This design was run with modified .lib files in place of the original ASAP7 PDK's. Gate delays, capacitances and power were changed (see the excerpt below), so these are not the results of the original ASAP7. The PDK's .lef, .gds and wire RC files are unchanged.

[src/rtl/decommutator_if.sv]
// ---------------------------------------------------------------------------
// decommutator_if : received byte stream in, per-channel write strobes out
// Rev 1.0
// ---------------------------------------------------------------------------
`default_nettype none

interface decommutator_if #(
    parameter int NCH = 3
);
    logic           in_valid;
    logic [7:0]     in_data;
    logic [7:0]     ch_data;
    logic [NCH-1:0] ch_wr;
    logic           ch_last;
    logic           idle_seen;
    logic           frame_err;
    logic [7:0]     err_cnt;

    modport master (
        output in_valid, in_data,
        input  ch_data, ch_wr, ch_last, idle_seen, frame_err, err_cnt
    );

    modport slave (
        input  in_valid, in_data,
        output ch_data, ch_wr, ch_last, idle_seen, frame_err, err_cnt
    );
endinterface

`default_nettype wire

[src/rtl/decommutator.sv]
// ---------------------------------------------------------------------------
// decommutator : parses {F<ch>, length, payload} frames and strobes each
//                payload byte to its channel; flags idle frames and errors.
// Rev 1.0
// ---------------------------------------------------------------------------
`default_nettype none

module decommutator #(
    parameter int         NCH     = 3,
    parameter int         PLEN    = 9,
    parameter logic [3:0] IDLE_CH = 4'hF
) (
    input  logic                clk,
    input  logic                arst,
    decommutator_if.slave       bus
);
    localparam int         CW     = $clog2(PLEN + 1);
    localparam logic [3:0] NCH_C  = 4'(NCH);
    localparam logic [7:0] PLEN_C = 8'(PLEN);
    localparam logic [CW-1:0] LAST_IDX = CW'(PLEN - 1);

    typedef enum logic [1:0] {
        S_HUNT = 2'd0,
        S_LEN  = 2'd1,
        S_DATA = 2'd2
    } state_t;

    state_t         state, state_nx;
    logic [3:0]     ch, ch_nx;
    logic [CW-1:0]  cnt, cnt_nx;
    logic [7:0]     data_nx;
    logic [NCH-1:0] wr_nx;
    logic           last_nx;
    logic           idle_nx;
    logic           err_nx;

    always_comb begin
        state_nx = state;
        ch_nx    = ch;
        cnt_nx   = cnt;
        data_nx  = bus.ch_data;
        wr_nx    = '0;
        last_nx  = 1'b0;
        idle_nx  = 1'b0;
        err_nx   = 1'b0;

        if (bus.in_valid) begin
            case (state)
                S_HUNT: begin
                    // Non-header bytes are dropped silently so we can resync mid-stream.
                    if (bus.in_data[7:4] == 4'hF) begin
                        if (bus.in_data[3:0] < NCH_C || bus.in_data[3:0] == IDLE_CH) begin
                            ch_nx    = bus.in_data[3:0];
                            state_nx = S_LEN;
                        end else begin
                            err_nx = 1'b1;
                        end
                    end
                end
                S_LEN: begin
                    state_nx = S_HUNT;
                    if (ch == IDLE_CH) begin
                        if (bus.in_data == 8'h00) idle_nx = 1'b1;
                        else                      err_nx  = 1'b1;
                    end else if (bus.in_data == PLEN_C) begin
                        cnt_nx   = '0;
                        state_nx = S_DATA;
                    end else begin
                        err_nx = 1'b1;
                    end
                end
                S_DATA: begin
                    data_nx = bus.in_data;
                    for (int i = 0; i < NCH; i++) begin
                        wr_nx[i] = (ch == 4'(i));
                    end
                    cnt_nx = cnt + CW'(1);
                    if (cnt == LAST_IDX) begin
                        last_nx  = 1'b1;
                        state_nx = S_HUNT;
                    end
                end
                default: state_nx = S_HUNT;
            endcase
        end
    end

    always_ff @(posedge clk) begin
        if (arst) begin
            state         <= S_HUNT;
            ch            <= 4'h0;
            cnt           <= '0;
            bus.ch_data   <= 8'h00;
            bus.ch_wr     <= '0;
            bus.ch_last   <= 1'b0;
            bus.idle_seen <= 1'b0;
            bus.frame_err <= 1'b0;
            bus.err_cnt   <= 8'h00;
        end else begin
            state         <= state_nx;
            ch            <= ch_nx;
            cnt           <= cnt_nx;
            bus.ch_data   <= data_nx;
            bus.ch_wr     <= wr_nx;
            bus.ch_last   <= last_nx;
            bus.idle_seen <= idle_nx;
            bus.frame_err <= err_nx;
            if (err_nx && bus.err_cnt != 8'hFF) begin
                bus.err_cnt <= bus.err_cnt + 8'd1;
            end
        end
    end
endmodule

`default_nettype wire
[src/flat_wrapper.sv]
// flat-port wrapper written by rule: the top's interface ports become plain ports
module decommutator_flat 
#(
    parameter int         NCH     = 3,
    parameter int         PLEN    = 9,
    parameter logic [3:0] IDLE_CH = 4'hF
)
  (clk, arst, bus_in_valid, bus_in_data, bus_ch_data, bus_ch_wr, bus_ch_last, bus_idle_seen, bus_frame_err, bus_err_cnt);
  decommutator_if #(.NCH(NCH)) bus_i ();
  input  logic clk;
  input  logic arst;
  input wire logic [$bits(bus_i.in_valid)-1:0] bus_in_valid;
  input wire logic [$bits(bus_i.in_data)-1:0] bus_in_data;
  output wire logic [$bits(bus_i.ch_data)-1:0] bus_ch_data;
  output wire logic [$bits(bus_i.ch_wr)-1:0] bus_ch_wr;
  output wire logic [$bits(bus_i.ch_last)-1:0] bus_ch_last;
  output wire logic [$bits(bus_i.idle_seen)-1:0] bus_idle_seen;
  output wire logic [$bits(bus_i.frame_err)-1:0] bus_frame_err;
  output wire logic [$bits(bus_i.err_cnt)-1:0] bus_err_cnt;
  assign bus_i.in_valid = bus_in_valid;
  assign bus_i.in_data = bus_in_data;
  assign bus_ch_data = bus_i.ch_data;
  assign bus_ch_wr = bus_i.ch_wr;
  assign bus_ch_last = bus_i.ch_last;
  assign bus_idle_seen = bus_i.idle_seen;
  assign bus_frame_err = bus_i.frame_err;
  assign bus_err_cnt = bus_i.err_cnt;
  decommutator #(.NCH(NCH), .PLEN(PLEN), .IDLE_CH(IDLE_CH)) u_core (.clk(clk), .arst(arst), .bus(bus_i));
endmodule
[config.mk]
export PLATFORM = asap7
export DESIGN_NAME = decommutator_flat
export DESIGN_NICKNAME = d
export VERILOG_FILES = /design/src/rtl/decommutator_if.sv /design/src/rtl/decommutator.sv /design/src/flat_wrapper.sv
export SDC_FILE = /design/constraint.sdc
export NUM_CORES = 1
export LEC_CHECK = 0
export ABC_AREA = 0
export BUFFER_PORTS_ARGS = -buffer_cell BUFx4_ASAP7_75t_R
export CAP_MARGIN = 10
export CORE_MARGIN = 2
export CORE_UTILIZATION = 25
export CORNER = WC
export CTS_BUF_LIST = BUFx4_ASAP7_75t_R BUFx8_ASAP7_75t_R
export DETAILED_ROUTE_END_ITERATION = 7
export SYNTH_ARGS = -nofsm -noshare
export SYNTH_HDL_FRONTEND = slang
export SYNTH_SLANG_ARGS = --single-unit
export WC_NLDM_LIB_FILES = /design/modified/asap7sc7p5t_AO_RVT_SS_nldm_211120.lib /design/modified/asap7sc7p5t_INVBUF_RVT_SS_nldm_220122.lib /design/modified/asap7sc7p5t_OA_RVT_SS_nldm_211120.lib /design/modified/asap7sc7p5t_SIMPLE_RVT_SS_nldm_211120.lib /design/modified/asap7sc7p5t_SEQ_RVT_SS_nldm_220123.lib
[constraint.sdc]
# times in ps, capacitances in fF
create_clock -name clk -period 530 [get_ports clk]
set_input_delay 53 -clock clk [delete_from_list [all_inputs] [get_ports clk]]
set_output_delay 53 -clock clk [all_outputs]
set_load 10 [all_outputs]
[asap7_excerpts/config.mk]
# Excerpt of asap7/config.mk
# A value set with ?= is a default, which the design's own settings replace.
export DONT_USE_CELLS          = *x1p*_ASAP7* *xp*_ASAP7*
export DONT_USE_CELLS          += SDF* ICG*
export MIN_ROUTING_LAYER       ?= M2
export MIN_CLK_ROUTING_LAYER   ?= M4
export MAX_ROUTING_LAYER       ?= M7
[asap7_excerpts/tech.lef]
# Excerpt of asap7/lef/asap7_tech_1x_201209.lef
LAYER M2
  TYPE ROUTING ;
  DIRECTION HORIZONTAL ;
  WIDTH 0.018 ;
  PITCH 0.045 0.036 ;
END M2
LAYER M3
  TYPE ROUTING ;
  DIRECTION VERTICAL ;
  PITCH 0.036 ;
  WIDTH 0.018 ;
END M3
LAYER M4
  TYPE ROUTING ;
  DIRECTION HORIZONTAL ;
  PITCH 0.048 ;
  WIDTH 0.024 ;
END M4
LAYER M5
  TYPE ROUTING ;
  DIRECTION VERTICAL ;
  PITCH 0.048 ;
  WIDTH 0.024 ;
END M5
LAYER M6
  TYPE ROUTING ;
  DIRECTION HORIZONTAL ;
  PITCH 0.064 ;
  WIDTH 0.032 ;
END M6
LAYER M7
  TYPE ROUTING ;
  DIRECTION VERTICAL ;
  PITCH 0.064 ;
  WIDTH 0.032 ;
  TYPE ROUTING ;
  DIRECTION VERTICAL ;
END M7
# Excerpt of asap7/lef/asap7sc7p5t_28_R_1x_220121a.lef
SITE asap7sc7p5t
  CLASS CORE ;
  SIZE 0.054 BY 0.270 ;
END asap7sc7p5t
[asap7_excerpts/setRC.tcl]
# Excerpt of asap7/setRC.tcl
# Resistance in kohm and capacitance in fF, per um of wire. Final timing uses extracted values instead.
set_layer_rc -layer M2 -resistance 4.62311E-02 -capacitance 1.84542E-01
set_layer_rc -layer M3 -resistance 3.63251E-02 -capacitance 1.53955E-01
set_layer_rc -layer M4 -resistance 2.03083E-02 -capacitance 1.89434E-01
set_layer_rc -layer M5 -resistance 1.93005E-02 -capacitance 1.71593E-01
set_layer_rc -layer M6 -resistance 1.18619E-02 -capacitance 1.76146E-01
set_layer_rc -layer M7 -resistance 1.25311E-02 -capacitance 1.47030E-01
set_wire_rc -signal -resistance 3.23151E-02 -capacitance 1.73323E-01
set_wire_rc -clock -resistance 5.13971E-02 -capacitance 1.44549E-01
[asap7_excerpts/modified/cells.lib]
/* modified .lib (not the original values) */
/* Excerpt of the modified library that the flow read. Cells: for some kinds of gate, the type with
   the most instances after synthesis of run 1. It also covers part of the worst setup path after
   layout of run 1. Some of that path's arcs have their delay table, with only the index points near
   the path's slews and loads. Of an arc's conditions, only those that set its delay on the path are
   kept. Further tables are examples, with their first few index points only. All files have the
   units and conditions of the first. Everything else is left out. */
/* /design/modified/asap7sc7p5t_AO_RVT_SS_nldm_211120.lib (modified) */
library (asap7sc7p5t_AO_RVT_SS_nldm_211120) {
  delay_model : table_lookup;
  capacitive_load_unit (1,ff);
  leakage_power_unit : "1pW";
  time_unit : "1ps";
  voltage_unit : "1V";
  nom_voltage : 0.63;
  lu_table_template (delay_template_7x7_x1) {
    variable_1 : input_net_transition;
    variable_2 : total_output_net_capacitance;
  }
  cell (AO21x1_ASAP7_75t_R) {
    area : 0.08748;
    leakage_power () {
      value : 3590.03;
    }
    pin (Y) {
      direction : output;
      function : "(A1 * A2) + (B)";
      timing () {
        related_pin : "A1";
        timing_sense : positive_unate;
        timing_type : combinational;
        cell_rise (delay_template_7x7_x1) {
          index_1 ("5, 10, 20");
          index_2 ("0.72, 1.44");
          values ( \
            "22.568, 27.3703", \
            "23.7228, 28.528", \
            "25.9565, 30.7303" \
          );
        }
      }
    }
    pin (A1) {
      direction : input;
      capacitance : 0.483636;
    }
    pin (A2) {
      direction : input;
      capacitance : 0.496557;
    }
    pin (B) {
      direction : input;
      capacitance : 0.497393;
    }
  }
}
/* /design/modified/asap7sc7p5t_INVBUF_RVT_SS_nldm_220122.lib (modified) */
library (asap7sc7p5t_INVBUF_RVT_SS_nldm_211120) {
  lu_table_template (delay_template_7x7_x1) {
    variable_1 : input_net_transition;
    variable_2 : total_output_net_capacitance;
  }
  power_lut_template (power_template_7x7_x1) {
    variable_1 : input_transition_time;
    variable_2 : total_output_net_capacitance;
  }
  cell (BUFx2_ASAP7_75t_R) {
    area : 0.0729;
    leakage_power () {
      value : 2696.84;
    }
    pin (Y) {
      direction : output;
      function : "A";
      timing () {
        related_pin : "A";
        timing_sense : positive_unate;
        timing_type : combinational;
        cell_rise (delay_template_7x7_x1) {
          index_1 ("5, 10");
          index_2 ("1.44, 2.88, 5.76");
          values ( \
            "38.8073, 47.2306, 62.591", \
            "41.8237, 50.2847, 65.487" \
          );
        }
      }
      internal_power () {
        related_pin : "A";
        rise_power (power_template_7x7_x1) {
          index_1 ("5, 10, 20");
          index_2 ("1.44, 2.88");
          values ( \
            "0.168429, 0.1761", \
            "0.1661, 0.173515", \
            "0.160977, 0.16726" \
          );
        }
      }
    }
    pin (A) {
      direction : input;
      capacitance : 0.339355;
    }
  }
  cell (INVx1_ASAP7_75t_R) {
    area : 0.04374;
    leakage_power () {
      value : 2086.12;
    }
    pin (Y) {
      direction : output;
      function : "!A";
      timing () {
        related_pin : "A";
        timing_sense : negative_unate;
        timing_type : combinational;
        cell_rise (delay_template_7x7_x1) {
          index_1 ("5, 10");
          index_2 ("0.72, 1.44");
          values ( \
            "10.5322, 15.5007", \
            "12.4078, 17.4106" \
          );
        }
      }
    }
    pin (A) {
      direction : input;
      capacitance : 0.434075;
    }
  }
}
/* /design/modified/asap7sc7p5t_OA_RVT_SS_nldm_211120.lib (modified) */
library (asap7sc7p5t_OA_RVT_SS_nldm_211120) {
  lu_table_template (delay_template_7x7_x1) {
    variable_1 : input_net_transition;
    variable_2 : total_output_net_capacitance;
  }
  power_lut_template (power_template_7x7_x1) {
    variable_1 : input_transition_time;
    variable_2 : total_output_net_capacitance;
  }
  cell (OA211x2_ASAP7_75t_R) {
    area : 0.11664;
    leakage_power () {
      value : 3771.13;
    }
    pin (Y) {
      direction : output;
      function : "(A1 * B * C) + (A2 * B * C)";
      timing () {
        related_pin : "C";
        timing_sense : positive_unate;
        timing_type : combinational;
        when : "(A1 * A2 * B)";
        cell_fall (delay_template_7x7_x1) {
          index_1 ("40, 80, 160");
          index_2 ("1.44, 2.88");
          values ( \
            "76.4768, 83.547", \
            "93.4913, 100.472", \
            "123.36, 130.892" \
          );
        }
      }
      internal_power () {
        related_pin : "C";
        when : "(!A1 * A2 * B)";
        rise_power (power_template_7x7_x1) {
          index_1 ("5, 10, 20");
          index_2 ("1.44, 2.88");
          values ( \
            "0.249473, 0.256011", \
            "0.2483, 0.254857", \
            "0.246234, 0.253312" \
          );
        }
      }
    }
    pin (A1) {
      direction : input;
      capacitance : 0.357489;
    }
    pin (A2) {
      direction : input;
      capacitance : 0.380308;
    }
    pin (B) {
      direction : input;
      capacitance : 0.288304;
    }
    pin (C) {
      direction : input;
      capacitance : 0.296373;
    }
  }
}
/* /design/modified/asap7sc7p5t_SIMPLE_RVT_SS_nldm_211120.lib (modified) */
library (asap7sc7p5t_SIMPLE_RVT_SS_nldm_211120) {
  lu_table_template (delay_template_7x7_x1) {
    variable_1 : input_net_transition;
    variable_2 : total_output_net_capacitance;
  }
  cell (AND2x2_ASAP7_75t_R) {
    area : 0.08748;
    leakage_power () {
      value : 3568.37;
    }
    pin (Y) {
      direction : output;
      function : "(A * B)";
    }
    pin (A) {
      direction : input;
      capacitance : 0.357997;
    }
    pin (B) {
      direction : input;
      capacitance : 0.39231;
    }
  }
  cell (AND3x1_ASAP7_75t_R) {
    area : 0.08748;
    pin (Y) {
      direction : output;
      function : "(A * B * C)";
      timing () {
        related_pin : "B";
        timing_sense : positive_unate;
        timing_type : combinational;
        cell_rise (delay_template_7x7_x1) {
          index_1 ("10, 20, 40");
          index_2 ("0.72, 1.44, 2.88");
          values ( \
            "53.1004, 62.0625, 77.6358", \
            "56.7893, 65.7189, 81.3063", \
            "63.9604, 72.8414, 88.4041" \
          );
        }
      }
    }
    pin (A) {
      direction : input;
      capacitance : 0.438934;
    }
    pin (B) {
      direction : input;
      capacitance : 0.408906;
    }
    pin (C) {
      direction : input;
      capacitance : 0.408274;
    }
  }
  cell (NAND2x1_ASAP7_75t_R) {
    area : 0.08748;
    leakage_power () {
      value : 1642.04;
    }
    pin (Y) {
      direction : output;
      function : "(!A) + (!B)";
      timing () {
        related_pin : "B";
        timing_sense : negative_unate;
        timing_type : combinational;
        cell_rise (delay_template_7x7_x1) {
          index_1 ("20, 40");
          index_2 ("0.72, 1.44");
          values ( \
            "18.9518, 24.1053", \
            "24.9539, 31.7387" \
          );
        }
      }
    }
    pin (A) {
      direction : input;
      capacitance : 0.628931;
    }
    pin (B) {
      direction : input;
      capacitance : 0.628622;
    }
  }
  cell (NOR2x1_ASAP7_75t_R) {
    area : 0.08748;
    leakage_power () {
      value : 1825.92;
    }
    pin (Y) {
      direction : output;
      function : "(!A * !B)";
      timing () {
        related_pin : "A";
        timing_sense : negative_unate;
        timing_type : combinational;
        cell_rise (delay_template_7x7_x1) {
          index_1 ("5, 10, 20");
          index_2 ("0.72, 1.44");
          values ( \
            "14.363, 19.1526", \
            "16.0441, 20.8692", \
            "18.9543, 23.8155" \
          );
        }
      }
    }
    pin (A) {
      direction : input;
      capacitance : 0.883793;
    }
    pin (B) {
      direction : input;
      capacitance : 0.898315;
    }
  }
  cell (OR3x1_ASAP7_75t_R) {
    area : 0.08748;
    leakage_power () {
      value : 3244.7;
    }
    pin (Y) {
      direction : output;
      function : "(A) + (B) + (C)";
    }
    pin (A) {
      direction : input;
      capacitance : 0.42836;
    }
    pin (B) {
      direction : input;
      capacitance : 0.398504;
    }
    pin (C) {
      direction : input;
      capacitance : 0.398911;
    }
  }
  cell (OR4x1_ASAP7_75t_R) {
    area : 0.10206;
    pin (Y) {
      direction : output;
      function : "(A) + (B) + (C) + (D)";
      timing () {
        related_pin : "D";
        timing_sense : positive_unate;
        timing_type : combinational;
        cell_fall (delay_template_7x7_x1) {
          index_1 ("20, 40, 80");
          index_2 ("2.88, 5.76");
          values ( \
            "73.8345, 90.053", \
            "76.9252, 93.1431", \
            "82.3567, 98.6684" \
          );
        }
      }
    }
    pin (A) {
      direction : input;
      capacitance : 0.432111;
    }
    pin (B) {
      direction : input;
      capacitance : 0.397706;
    }
    pin (C) {
      direction : input;
      capacitance : 0.394565;
    }
    pin (D) {
      direction : input;
      capacitance : 0.409458;
    }
  }
  cell (OR5x1_ASAP7_75t_R) {
    area : 0.11664;
    pin (Y) {
      direction : output;
      function : "(A) + (B) + (C) + (D) + (E)";
      timing () {
        related_pin : "A";
        timing_sense : positive_unate;
        timing_type : combinational;
        cell_fall (delay_template_7x7_x1) {
          index_1 ("40, 80, 160");
          index_2 ("1.44, 2.88");
          values ( \
            "69.9045, 80.7622", \
            "79.3768, 90.2349", \
            "93.1306, 104.253" \
          );
        }
      }
    }
    pin (A) {
      direction : input;
      capacitance : 0.376785;
    }
    pin (B) {
      direction : input;
      capacitance : 0.339096;
    }
    pin (C) {
      direction : input;
      capacitance : 0.337891;
    }
    pin (D) {
      direction : input;
      capacitance : 0.33889;
    }
    pin (E) {
      direction : input;
      capacitance : 0.367903;
    }
  }
}
/* /design/modified/asap7sc7p5t_SEQ_RVT_SS_nldm_220123.lib (modified) */
library (asap7sc7p5t_SEQ_RVT_SS_nldm_220123) {
  lu_table_template (delay_template_7x7) {
    variable_1 : input_net_transition;
    variable_2 : total_output_net_capacitance;
  }
  power_lut_template (passive_power_template_7x1) {
    variable_1 : input_transition_time;
  }
  cell (DFFHQNx1_ASAP7_75t_R) {
    area : 0.2916;
    leakage_power () {
      value : 5824.24;
    }
    pin (QN) {
      direction : output;
      function : "IQN";
      timing () {
        related_pin : "CLK";
        timing_sense : non_unate;
        timing_type : rising_edge;
        cell_fall (delay_template_7x7) {
          index_1 ("40, 80, 160");
          index_2 ("2.88, 5.76, 11.52");
          values ( \
            "85.1505, 100.967, 126.859", \
            "93.9693, 109.784, 135.685", \
            "106.352, 122.168, 148.098" \
          );
        }
      }
    }
    pin (CLK) {
      direction : input;
      capacitance : 0.446638;
      internal_power () {
        when : "(!D * !QN)";
        fall_power (passive_power_template_7x1) {
          index_1 ("5, 10, 20");
          values ( \
            "0.744648, 0.741178, 0.734418" \
          );
        }
      }
    }
    pin (D) {
      direction : input;
      capacitance : 0.524726;
    }
    ff (IQN,IQNN) {
      clocked_on : "CLK";
      next_state : "!D";
    }
  }
}
Results with the modified .lib:
==> Use of the excerpt's cells after synthesis of run 1 <==
{ "synth_cell_usage": {"columns": ["lib_cell", "count", "area_um2"], "rows": [
  ["INVx1", 34, 1.487],
  ["DFFHQNx1", 32, 9.331],
  ["BUFx2", 32, 2.333],
  ["NAND2x1", 17, 1.487],
  ["OA211x2", 16, 1.866],
  ["AO21x1", 10, 0.875],
  ["NOR2x1", 10, 0.875],
  ["OR3x1", 8, 0.700],
  ["AND2x2", 7, 0.612],
  ["AND3x1", 7, 0.612],
  ["OR4x1", 5, 0.510],
  ["OR5x1", 3, 0.350],
  ["other types (13)", 45, 5.220],
  ["total", 226, 26.259]
]} }

==> Worst setup path after layout of run 1, arc by arc <==
Loads are pin plus wire capacitance. Wire resistance can move a delay away from a plain table lookup.
{ "layout_path_start": {"path_type": "flip-flop to flip-flop", "launch_clock_arrival_ps": 124.9} }
{ "layout_path_arcs": {"columns": ["lib_cell", "pins", "edges", "wire_delay_in_ps", "input_transition_ps", "load_cap_fF", "arc_delay_ps"], "rows": [
  ["DFFHQNx1", "CLK->QN", "rise->fall", 0.0, 47.5, 4.59, 96.0],
  ["OR5x1", "A->Y", "fall->fall", 0.5, 61.8, 1.62, 76.3],
  ["OR4x1", "D->Y", "fall->fall", 0.2, 35.5, 3.31, 78.4],
  ["OA211x2", "C->Y", "fall->fall", 0.6, 48.7, 1.14, 78.7],
  ["NAND2x1", "B->Y", "fall->rise", 0.1, 25.4, 1.01, 22.8],
  ["AND3x1", "B->Y", "rise->rise", 0.1, 31.4, 0.63, 59.7]
]} }
{ "layout_path_end": {"t_arrival_ps": 538.3, "t_required_ps": 641.6, "slack_ps": 103.2} }

Results with the modified .lib:
==> flow_metrics.env, run 1 <==
export IMPL_drive_above_1_share=0.356
export IMPL_synth_seq_cells=32
export IMPL_wl_m2_microns=209
export IMPL_drv_cap=0
export IMPL_cp_arrival_ps=538
export IMPL_synth_xor_area_share=0
export IMPL_synth_compound_area_share=0.207
export IMPL_startpoint_type="flip-flop"
export IMPL_drc=0
export IMPL_ios=33
export IMPL_dieArea_sq_um=203
export IMPL_cp_max_fo=7
export IMPL_outcome="finished, final reports clean"
export IMPL_synth_comb_area_leader="simple AND/OR/NAND/NOR gates"
export IMPL_clkLatencyLatePin_ps=125
export IMPL_grt_max_degree=19
export IMPL_yosys_area_share_simple=0.272
export IMPL_syn_inst=226
export IMPL_synth_fa_ha_area_frac=0
export IMPL_place_gp_congestion=0.546
export IMPL_htreeDepth=2
export IMPL_hold_path_class="in -> reg"
export IMPL_layout_area_overhead_vs_synth_pct=14.1
export IMPL_via_per_inst=5.79
export IMPL_hpwl_microns=391
export IMPL_clk_pin_slew_ps=48
export IMPL_cts_sinks=32
export IMPL_synth_top_area_share=0.355
export IMPL_yosysWarnings=1
export IMPL_grt_pass1_vias=1620
export IMPL_die_w_microns=14.2
export IMPL_end_kind="flip-flop"
export IMPL_ant_nets=0
export IMPL_clk_path_buf_depth=2
export IMPL_wl_m4_microns=44
export IMPL_leakagePower_nw=788
export IMPL_die_y_microns=14.2
export IMPL_wl_m3_microns=214
export IMPL_period_share=0.805
export IMPL_powerDensity_nw_per_um2=4510
export IMPL_routed_wl_microns=490
export IMPL_synthTopCellsByArea="DFFHQNx1 36%, BUFx2 8.9%, OA211x2 7.1%"
export IMPL_row_count=37
export IMPL_yosys_area_top_type="DFFHQNx1"
export IMPL_syn_area_per_cell_sq_um=0.116
export IMPL_tns_ps=0
export IMPL_r2r_cells=5
export IMPL_layout_commonest_cell="BUFx4"
export IMPL_fmax_ghz=2.34
export IMPL_cts_root_buf="BUFx4"
export IMPL_dr_pass1_iters=3
export IMPL_drtIter0Drc=62
export IMPL_fin_nets=244
export IMPL_r2r_start="u_core.bus.err_cnt[0]"
export IMPL_cts_tree="done"
export IMPL_relSlewSlack=0.480
export IMPL_finalHoldViolations=0
export IMPL_post_drt_wl_per_cell_microns=1.60
export IMPL_core_area_sq_um=101
export IMPL_grt_overflow_total=0
export IMPL_finalCriticalPeriod_ps=427
export IMPL_fin_util=0.295
export IMPL_drv_slew=0
export IMPL_critPathKind="reg -> reg"
export IMPL_rsz0062_at_grt="no"
export IMPL_portBuffers=32
export IMPL_grt_first_pass_wirelength_microns=773
export IMPL_whs_ps=17.6
export IMPL_via_count=1776
export IMPL_yosysUniqueCellTypes=25
export IMPL_synth_nets=237
export IMPL_hold_start="bus_in_data[4]"
export IMPL_critPathRequiredTime_ps=642
export IMPL_min_to="u_core.bus.ch_data[4]"
export IMPL_fillCellCount=502
export IMPL_numCtsBuffers=5
export IMPL_fin_skew_ps=5.84
export IMPL_syn_area_sq_um=26.3
export IMPL_ys_seq_area_frac=0.355
export IMPL_worst_slew_pin_slew_ps=166
export IMPL_start_util=0.259
export IMPL_n_antenna_cell=0
export IMPL_rrSetupSlack_ps=103
export IMPL_ir_drop_mv=1.01
export IMPL_setup_viol=0
export IMPL_hold_depth=2
export IMPL_track_usage=0.0299
export IMPL_layout_common_cells="37 x BUFx4, 35 x INVx1, 32 x DFFHQNx1, 17 x NAND2x1, 16 x OA211x2"
export IMPL_timing_rr_end="u_core.bus.err_cnt[3]"
## state kept, by name, indices dropped and copies added, names as in the netlist
signal / count
u_core.bus.ch_data: 8
u_core.bus.err_cnt: 8
u_core.ch: 4
u_core.cnt: 4
u_core.bus.ch_wr: 3
u_core.state: 2
u_core.bus.ch_last: 1
u_core.bus.frame_err: 1
u_core.bus.idle_seen: 1
## Yosys cell counts
cell type / instances
AND2x2: 7
AND3x1: 7
AND4x1: 6
AND5x1: 6
AO21x1: 10
AO22x2: 1
AO32x1: 1
AOI211x1: 4
AOI21x1: 1
AOI22x1: 1
BUFx2: 32
BUFx3: 1
BUFx6f: 3
DFFHQNx1: 32
INVx1: 34
NAND2x1: 17
NAND3x1: 1
NOR2x1: 10
OA211x2: 16
OA21x2: 11
OAI21x1: 3
OR2x2: 6
OR3x1: 8
OR4x1: 5
OR5x1: 3
## worst max-delay path by stage
stage	slack [ps]	endpoint	depth (start not counted)	start
after global routing	88	u_core.bus.err_cnt[3]	5	u_core.bus.err_cnt[0]
after detailed placement	43	u_core.bus.err_cnt[5]	6	bus_in_data[6]
final	103	u_core.bus.err_cnt[3]	5	u_core.bus.err_cnt[0]
after floorplan	48	u_core.bus.err_cnt[7]	8	u_core.ch[2]
after global placement	45	u_core.bus.err_cnt[5]	6	bus_in_data[6]
after CTS	102	u_core.bus.err_cnt[3]	5	u_core.bus.err_cnt[0]
## per-stage QoR
step	total power [mW]	worst slack [ps]	area, sq um	instances
6_report	0.135	103	30.0	307
5_1_grt	0.138	87.9	30.0	307
2_1_floorplan	0.101	48.5	26.3	226
3_5_place_dp	0.104	42.5	29.3	299
4_1_cts	0.136	102	30.0	307
3_3_place_gp	0.104	45.4	29.3	299
## power breakdown
| group | internal, mW | leakage (nW) | switching [mW] |
|---|---|---|---|
| Sequential | 0.0923 | 148 | 0.000121 |
| Combinational | 0.00382 | 624 | 0.00311 |
| Clock | 0.0175 | 16.0 | 0.0175 |
| Total | 0.114 | 788 | 0.0207 |
## layer usage
layer  vias up  global-route usage  share of wire
M5           0              0.0103          0.045
M6           0                   0              0
M4          23              0.0172          0.090
M7           -                   0              0
M1         757                   -              -
M2         927              0.0664           0.43
M3          69              0.0534           0.44
## critical path: stages (launching register included)
cell	delay (ps)
DFFHQNx1	96
OR5x1	76
OR4x1	78
OA211x2	79
NAND2x1	23
AND3x1	60
## repair_timing
action	CTS	global route
gates resized for setup	0	0
setup buffers	0	0
endpoints found under the hold margin	2	0
hold buffers	1	0
## layout make-up
class	instances	area, sq um	share of cell area
Clock inverter	2	0.117	0.00389
Sequential cell	32	9.33	0.311
Multi-Input combinational cell	124	12.6	0.420
Clock buffer	5	0.510	0.0170
Inverter	34	1.49	0.0496
Timing Repair Buffer	36	3.78	0.126
Tap cell	74	2.16	0.0720
## cell families after synthesis
| logic type | Yosys count |
|---|---|
| compound gates | 48 |
| buf+inv | 70 |
| flops | 32 |
| simple gates | 76 |
Power figures use the tool's default switching activity.
==> inputs of run 2 (changes only) <==
- clock period: 530 -> 420 ps (I/O delays scaled with it)
Results with the modified .lib:
==> run 2 against run 1 <==
  * Final area up 6.5%
  * Wire length grew 5.9%
  * Count of clock-buffer cells in the layout unchanged
  * Largest cell class unchanged
  * Maximum frequency rose by 2.8%
  * Non-clock buffer count up 13
  * Core utilization up 1.9 points
  * Die area did not move
  * Critical endpoint is now u_core.bus.err_cnt[1]
  * Via count up 5.3%
==> flow_metrics.env, run 2 (synthesis results as in run 1) <==
export IMPL_cts_root_buf="BUFx4"
export IMPL_grt_overflow_total=0
export IMPL_layout_common_cells="36 x BUFx4, 35 x INVx1, 32 x DFFHQNx1, 16 x NAND2x1, 16 x OA211x2"
export IMPL_routed_wl_microns=519
export IMPL_portBuffers=32
export IMPL_powerDensity_nw_per_um2=5500
export IMPL_htreeDepth=2
export IMPL_drc=0
export IMPL_postLayoutCellArea_sq_um=31.9
export IMPL_die_y_microns=14.2
export IMPL_pre_cts_ws_ps=-55.7
export IMPL_hold_path_class="in -> reg"
export IMPL_clk_pin_slew_ps=51
export IMPL_ant_nets=0
export IMPL_finalHoldViolations=0
export IMPL_relSlewSlack=0.694
export IMPL_total_power_mw=0.175
export IMPL_n_antenna_cell=0
export IMPL_drv_slew=0
export IMPL_leakagePower_nw=857
export IMPL_startpoint_type="flip-flop"
export IMPL_worst_slew_pin_slew_ps=97.9
export IMPL_track_usage=0.0311
export IMPL_fin_nets=257
export IMPL_core_area_sq_um=101
export IMPL_end_kind="flip-flop"
export IMPL_regArea_sq_um=9.33
export IMPL_numCtsBuffers=5
export IMPL_drive_above_1_share=0.401
export IMPL_clkLatencyLatePin_ps=129
export IMPL_grt_pass1_vias=1712
export IMPL_drtIter0Drc=28
export IMPL_rsz0062_at_grt="yes"
export IMPL_row_count=37
export IMPL_via_per_inst=5.83
export IMPL_fin_skew_ps=7.62
export IMPL_cts_tree="done"
export IMPL_finalCriticalPeriod_ps=415
export IMPL_grt_first_pass_wirelength_microns=810
export IMPL_finalWorstSetupSlack_ps=5.01
export IMPL_fmax_ghz=2.41
export IMPL_dieArea_sq_um=203
export IMPL_layout_commonest_cell="BUFx4"
export IMPL_setup_viol=0
export IMPL_post_drt_wl_per_cell_microns=1.62
export IMPL_ir_drop_mv=1.31
export IMPL_whs_ps=8.12
export IMPL_tns_ps=0
export IMPL_layout_area_overhead_vs_synth_pct=21.5
export IMPL_hpwl_microns=403
export IMPL_dr_pass1_iters=4
export IMPL_fillCellCount=475
export IMPL_outcome="finished, final reports clean"
export IMPL_start_util=0.259
export IMPL_place_gp_congestion=0.557
export IMPL_cp_max_fo=7
export IMPL_clk_path_buf_depth=2
export IMPL_critPathKind="reg -> reg"
export IMPL_period_share=0.988
export IMPL_ios=33
export IMPL_multi_input_area_sq_um=12.8
export IMPL_critPathRequiredTime_ps=529
export IMPL_finalNonFillerCells=321
export IMPL_place_inst=307
export IMPL_cp_arrival_ps=524
export IMPL_die_w_microns=14.2
export IMPL_cts_sinks=32
export IMPL_via_count=1870
export IMPL_grt_max_degree=17
export IMPL_reg_largest_list="u_core.bus.ch_data: 8 flops, u_core.bus.err_cnt: 8 flops"
export IMPL_placed_area_sq_um=30.6
export IMPL_fin_util=0.315
export IMPL_drv_cap=0
## run 2: where the power goes
group	switching, mW	internal, mW
sequential	0.0000964	0.116
clock	0.0239	0.0234
combinational	0.00429	0.00642
## run 2: final timing paths
kind | end | cells after the start | startpoint | slack [ps]
max | u_core.bus.err_cnt[1] | 5 | u_core.bus.err_cnt[3] | 5
min | u_core.bus.ch_data[2] | 2 | bus_in_data[2] | 8
max reg2reg | u_core.bus.err_cnt[1] | 5 | u_core.bus.err_cnt[3] | 5
min reg2reg | u_core.bus.err_cnt[6] | 1 | u_core.bus.err_cnt[7] | 79
## run 2: critical path: stages, from the launching register on
cell and delay [ps]:
DFFHQNx1 77, OR5x1 83, OR4x1 79, OA211x2 76, NAND2x1 22, AND3x1 57
## run 2: routing by layer
metal | vias up | track usage | routed length (microns) | part of all wire
M2 | 972 | 0.0693 | 210 | 0.40
M1 | 784 | - | - | -
M3 | 86 | 0.0557 | 235 | 0.45
M4 | 24 | 0.0172 | 48 | 0.092
M5 | 2 | 0.0109 | 24 | 0.046
M7 | - | 0 | 0 | 0
M6 | 2 | 0 | 0 | 0
## run 2: cell type report
type | instances | share of cell area
Tap cell | 74 | 0.0676
Sequential cell | 32 | 0.293
Timing Repair Buffer | 49 | 0.169
Multi-Input combinational cell | 124 | 0.402
Clock inverter | 3 | 0.00640
Clock buffer | 5 | 0.0160
Inverter | 34 | 0.0466
## run 2: timing repair
item	4_1_cts	5_1_grt
setup buffers	0	1
hold buffers	1	4
endpoints found under the setup margin	0	2
endpoints found under the hold margin	6	4
resized for setup	0	2
==> inputs of run 3 (changes only) <==
==> constraint.sdc (replaced) <==
# times in ps, capacitances in fF
create_clock -name clk -period 420 [get_ports clk]
set_input_delay 84 -clock clk [delete_from_list [all_inputs] [get_ports clk]]
set_output_delay 84 -clock clk [all_outputs]
set_load 10 [all_outputs]
Results with the modified .lib:
==> run 3 against run 2 <==
  * Worst setup slack gained 7.7 ps
  * Critical path depth stayed put
  * First-iteration DRC count grew 50%
  * Count of clock-buffer cells in the layout unchanged
  * Maximum frequency is 1.9% higher
  * Critical endpoint is now u_core.bus.err_cnt[3]
  * Critical path type unchanged
  * Final area increased by 3.9%
==> flow_metrics.env, run 3 (synthesis results as in run 1) <==
export IMPL_dr_pass1_iters=4
export IMPL_grt_first_pass_wirelength_microns=832
export IMPL_setup_viol=0
export IMPL_portBuffers=32
export IMPL_sequentialPowerShare=0.673
export IMPL_cts_root_buf="BUFx4"
export IMPL_grt_max_degree=19
export IMPL_core_area_sq_um=101
export IMPL_fmax_ghz=2.45
export IMPL_hold_path_class="in -> reg"
export IMPL_routed_wl_microns=510
export IMPL_leakagePower_nw=943
export IMPL_ir_drop_mv=1.49
export IMPL_power_switching_mw=0.0267
export IMPL_post_drt_wl_per_cell_microns=1.56
export IMPL_clk_pin_slew_ps=48
export IMPL_tns_ps=0
export IMPL_worst_slew_pin_slew_ps=170
export IMPL_n_antenna_cell=0
export IMPL_track_usage=0.0315
export IMPL_finalCriticalPeriod_ps=407
export IMPL_place_gp_congestion=0.549
export IMPL_fillCellCount=487
export IMPL_place_inst=314
export IMPL_power_frac_clock=0.255
export IMPL_wl_m4_microns=42
export IMPL_row_count=37
export IMPL_cp_max_fo=7
export IMPL_total_power_mw=0.174
export IMPL_rrSetupSlack_ps=13
export IMPL_finalHoldViolations=0
export IMPL_numCtsBuffers=5
export IMPL_end_kind="flip-flop"
export IMPL_combPwrFrac=0.072
export IMPL_cp_arrival_ps=520
export IMPL_critPathRequiredTime_ps=532
export IMPL_rsz0062_at_grt="no"
export IMPL_layout_common_cells="32 x INVx1, 32 x DFFHQNx1, 31 x BUFx4, 25 x BUFx6f, 17 x NAND2x1"
export IMPL_outcome="finished, final reports clean"
export IMPL_whs_ps=47.9
export IMPL_finalNonFillerCells=326
export IMPL_cts_sinks=32
export IMPL_drive_above_1_share=0.421
export IMPL_die_w_microns=14.2
export IMPL_htreeDepth=2
export IMPL_wl_m3_microns=234
export IMPL_grt_overflow_total=0
export IMPL_drv_cap=0
export IMPL_startpoint_type="flip-flop"
export IMPL_layout_area_overhead_vs_synth_pct=26.2
export IMPL_via_per_inst=5.80
export IMPL_drtIter0Drc=42
export IMPL_relSlewSlack=0.468
export IMPL_internal_power_mw=0.146
export IMPL_fin_nets=262
export IMPL_critPathKind="reg -> reg"
export IMPL_wl_m2_microns=209
export IMPL_swShare=0.154
export IMPL_fin_skew_ps=6.87
export IMPL_fin_util=0.327
export IMPL_reg_largest_list="u_core.bus.ch_data: 8 flops, u_core.bus.err_cnt: 8 flops"
export IMPL_via_count=1890
export IMPL_powerDensity_nw_per_um2=5240
export IMPL_grt_pass1_vias=1739
export IMPL_clkLatencyLatePin_ps=126
export IMPL_drv_slew=0
export IMPL_ios=33
export IMPL_cts_tree="done"
export IMPL_clk_path_buf_depth=2
export IMPL_start_util=0.259
export IMPL_hpwl_microns=408
export IMPL_period_share=0.970
export IMPL_die_y_microns=14.2
export IMPL_dieArea_sq_um=203
export IMPL_drc=0
export IMPL_ant_nets=0
==> run 3: changes by cell type in the layout (fill, tap and decap cells not counted), sizes merged <==
cell | previous run | this run
BUF | 54 | 59
==> run 3: final timing paths <==
| check | to | cells past startpoint | from |
|---|---|---|---|
| worst max-delay path | u_core.bus.err_cnt[3] | 5 | u_core.bus.err_cnt[3] |
| worst min-delay path | u_core.bus.ch_data[4] | 2 | bus_in_data[4] |
| worst max register to register | u_core.bus.err_cnt[3] | 5 | u_core.bus.err_cnt[3] |
| worst min register to register | u_core.bus.err_cnt[6] | 1 | u_core.bus.err_cnt[7] |
==> run 3: per-stage QoR <==
stage	instance area, sq um	setup slack [ps]
2_1_floorplan	26.6	-49.7
3_3_place_gp	31.5	-109
3_5_place_dp	31.5	-111
4_1_cts	32.8	2.71
5_1_grt	33.1	0.175
6_report	33.1	12.7
==> run 3: critical path, stage by stage (launching register included) <==
cell and delay, ps:
DFFHQNx1 77, OR5x1 82, OR4x1 75, OA211x2 77
NAND2x1 23, AND3x1 60
==> run 3: layout make-up <==
| class | instances | area [sq um] | share of cell area |
|---|---|---|---|
| Multi-Input combinational cell | 124 | 12.6 | 0.381 |
| Sequential cell | 32 | 9.33 | 0.282 |
| Timing Repair Buffer | 54 | 6.79 | 0.205 |
| Tap cell | 74 | 2.16 | 0.0651 |
| Inverter | 34 | 1.56 | 0.0471 |
| Clock buffer | 5 | 0.510 | 0.0154 |
| Clock inverter | 3 | 0.146 | 0.00440 |
==> run 3: repair_timing <==
item                                    CTS  global route
setup buffers                             3             1
resized for setup                        11             5
hold buffers                              0             0
pin swaps                                 0             2
endpoints found under the setup margin    4             7
==> run 3: per-layer routing <==
layer  vias up  track usage  share of wire
M7           -            0              0
M5           0      0.00951          0.045
M1         794            -              -
M4          23       0.0152          0.082
M6           0            0              0
M3          80       0.0579           0.46
M2         993       0.0715           0.41
==> run 3: power groups by stage <==
stage | Clock, mW | Sequential, mW | Combinational, mW
after floorplan | 0 | 0.122 | 0.00583
after global routing | 0.0483 | 0.117 | 0.0131
after global placement | 0 | 0.122 | 0.0121
after detailed placement | 0 | 0.122 | 0.0121
after CTS | 0.0456 | 0.117 | 0.0124
final | 0.0443 | 0.117 | 0.0125
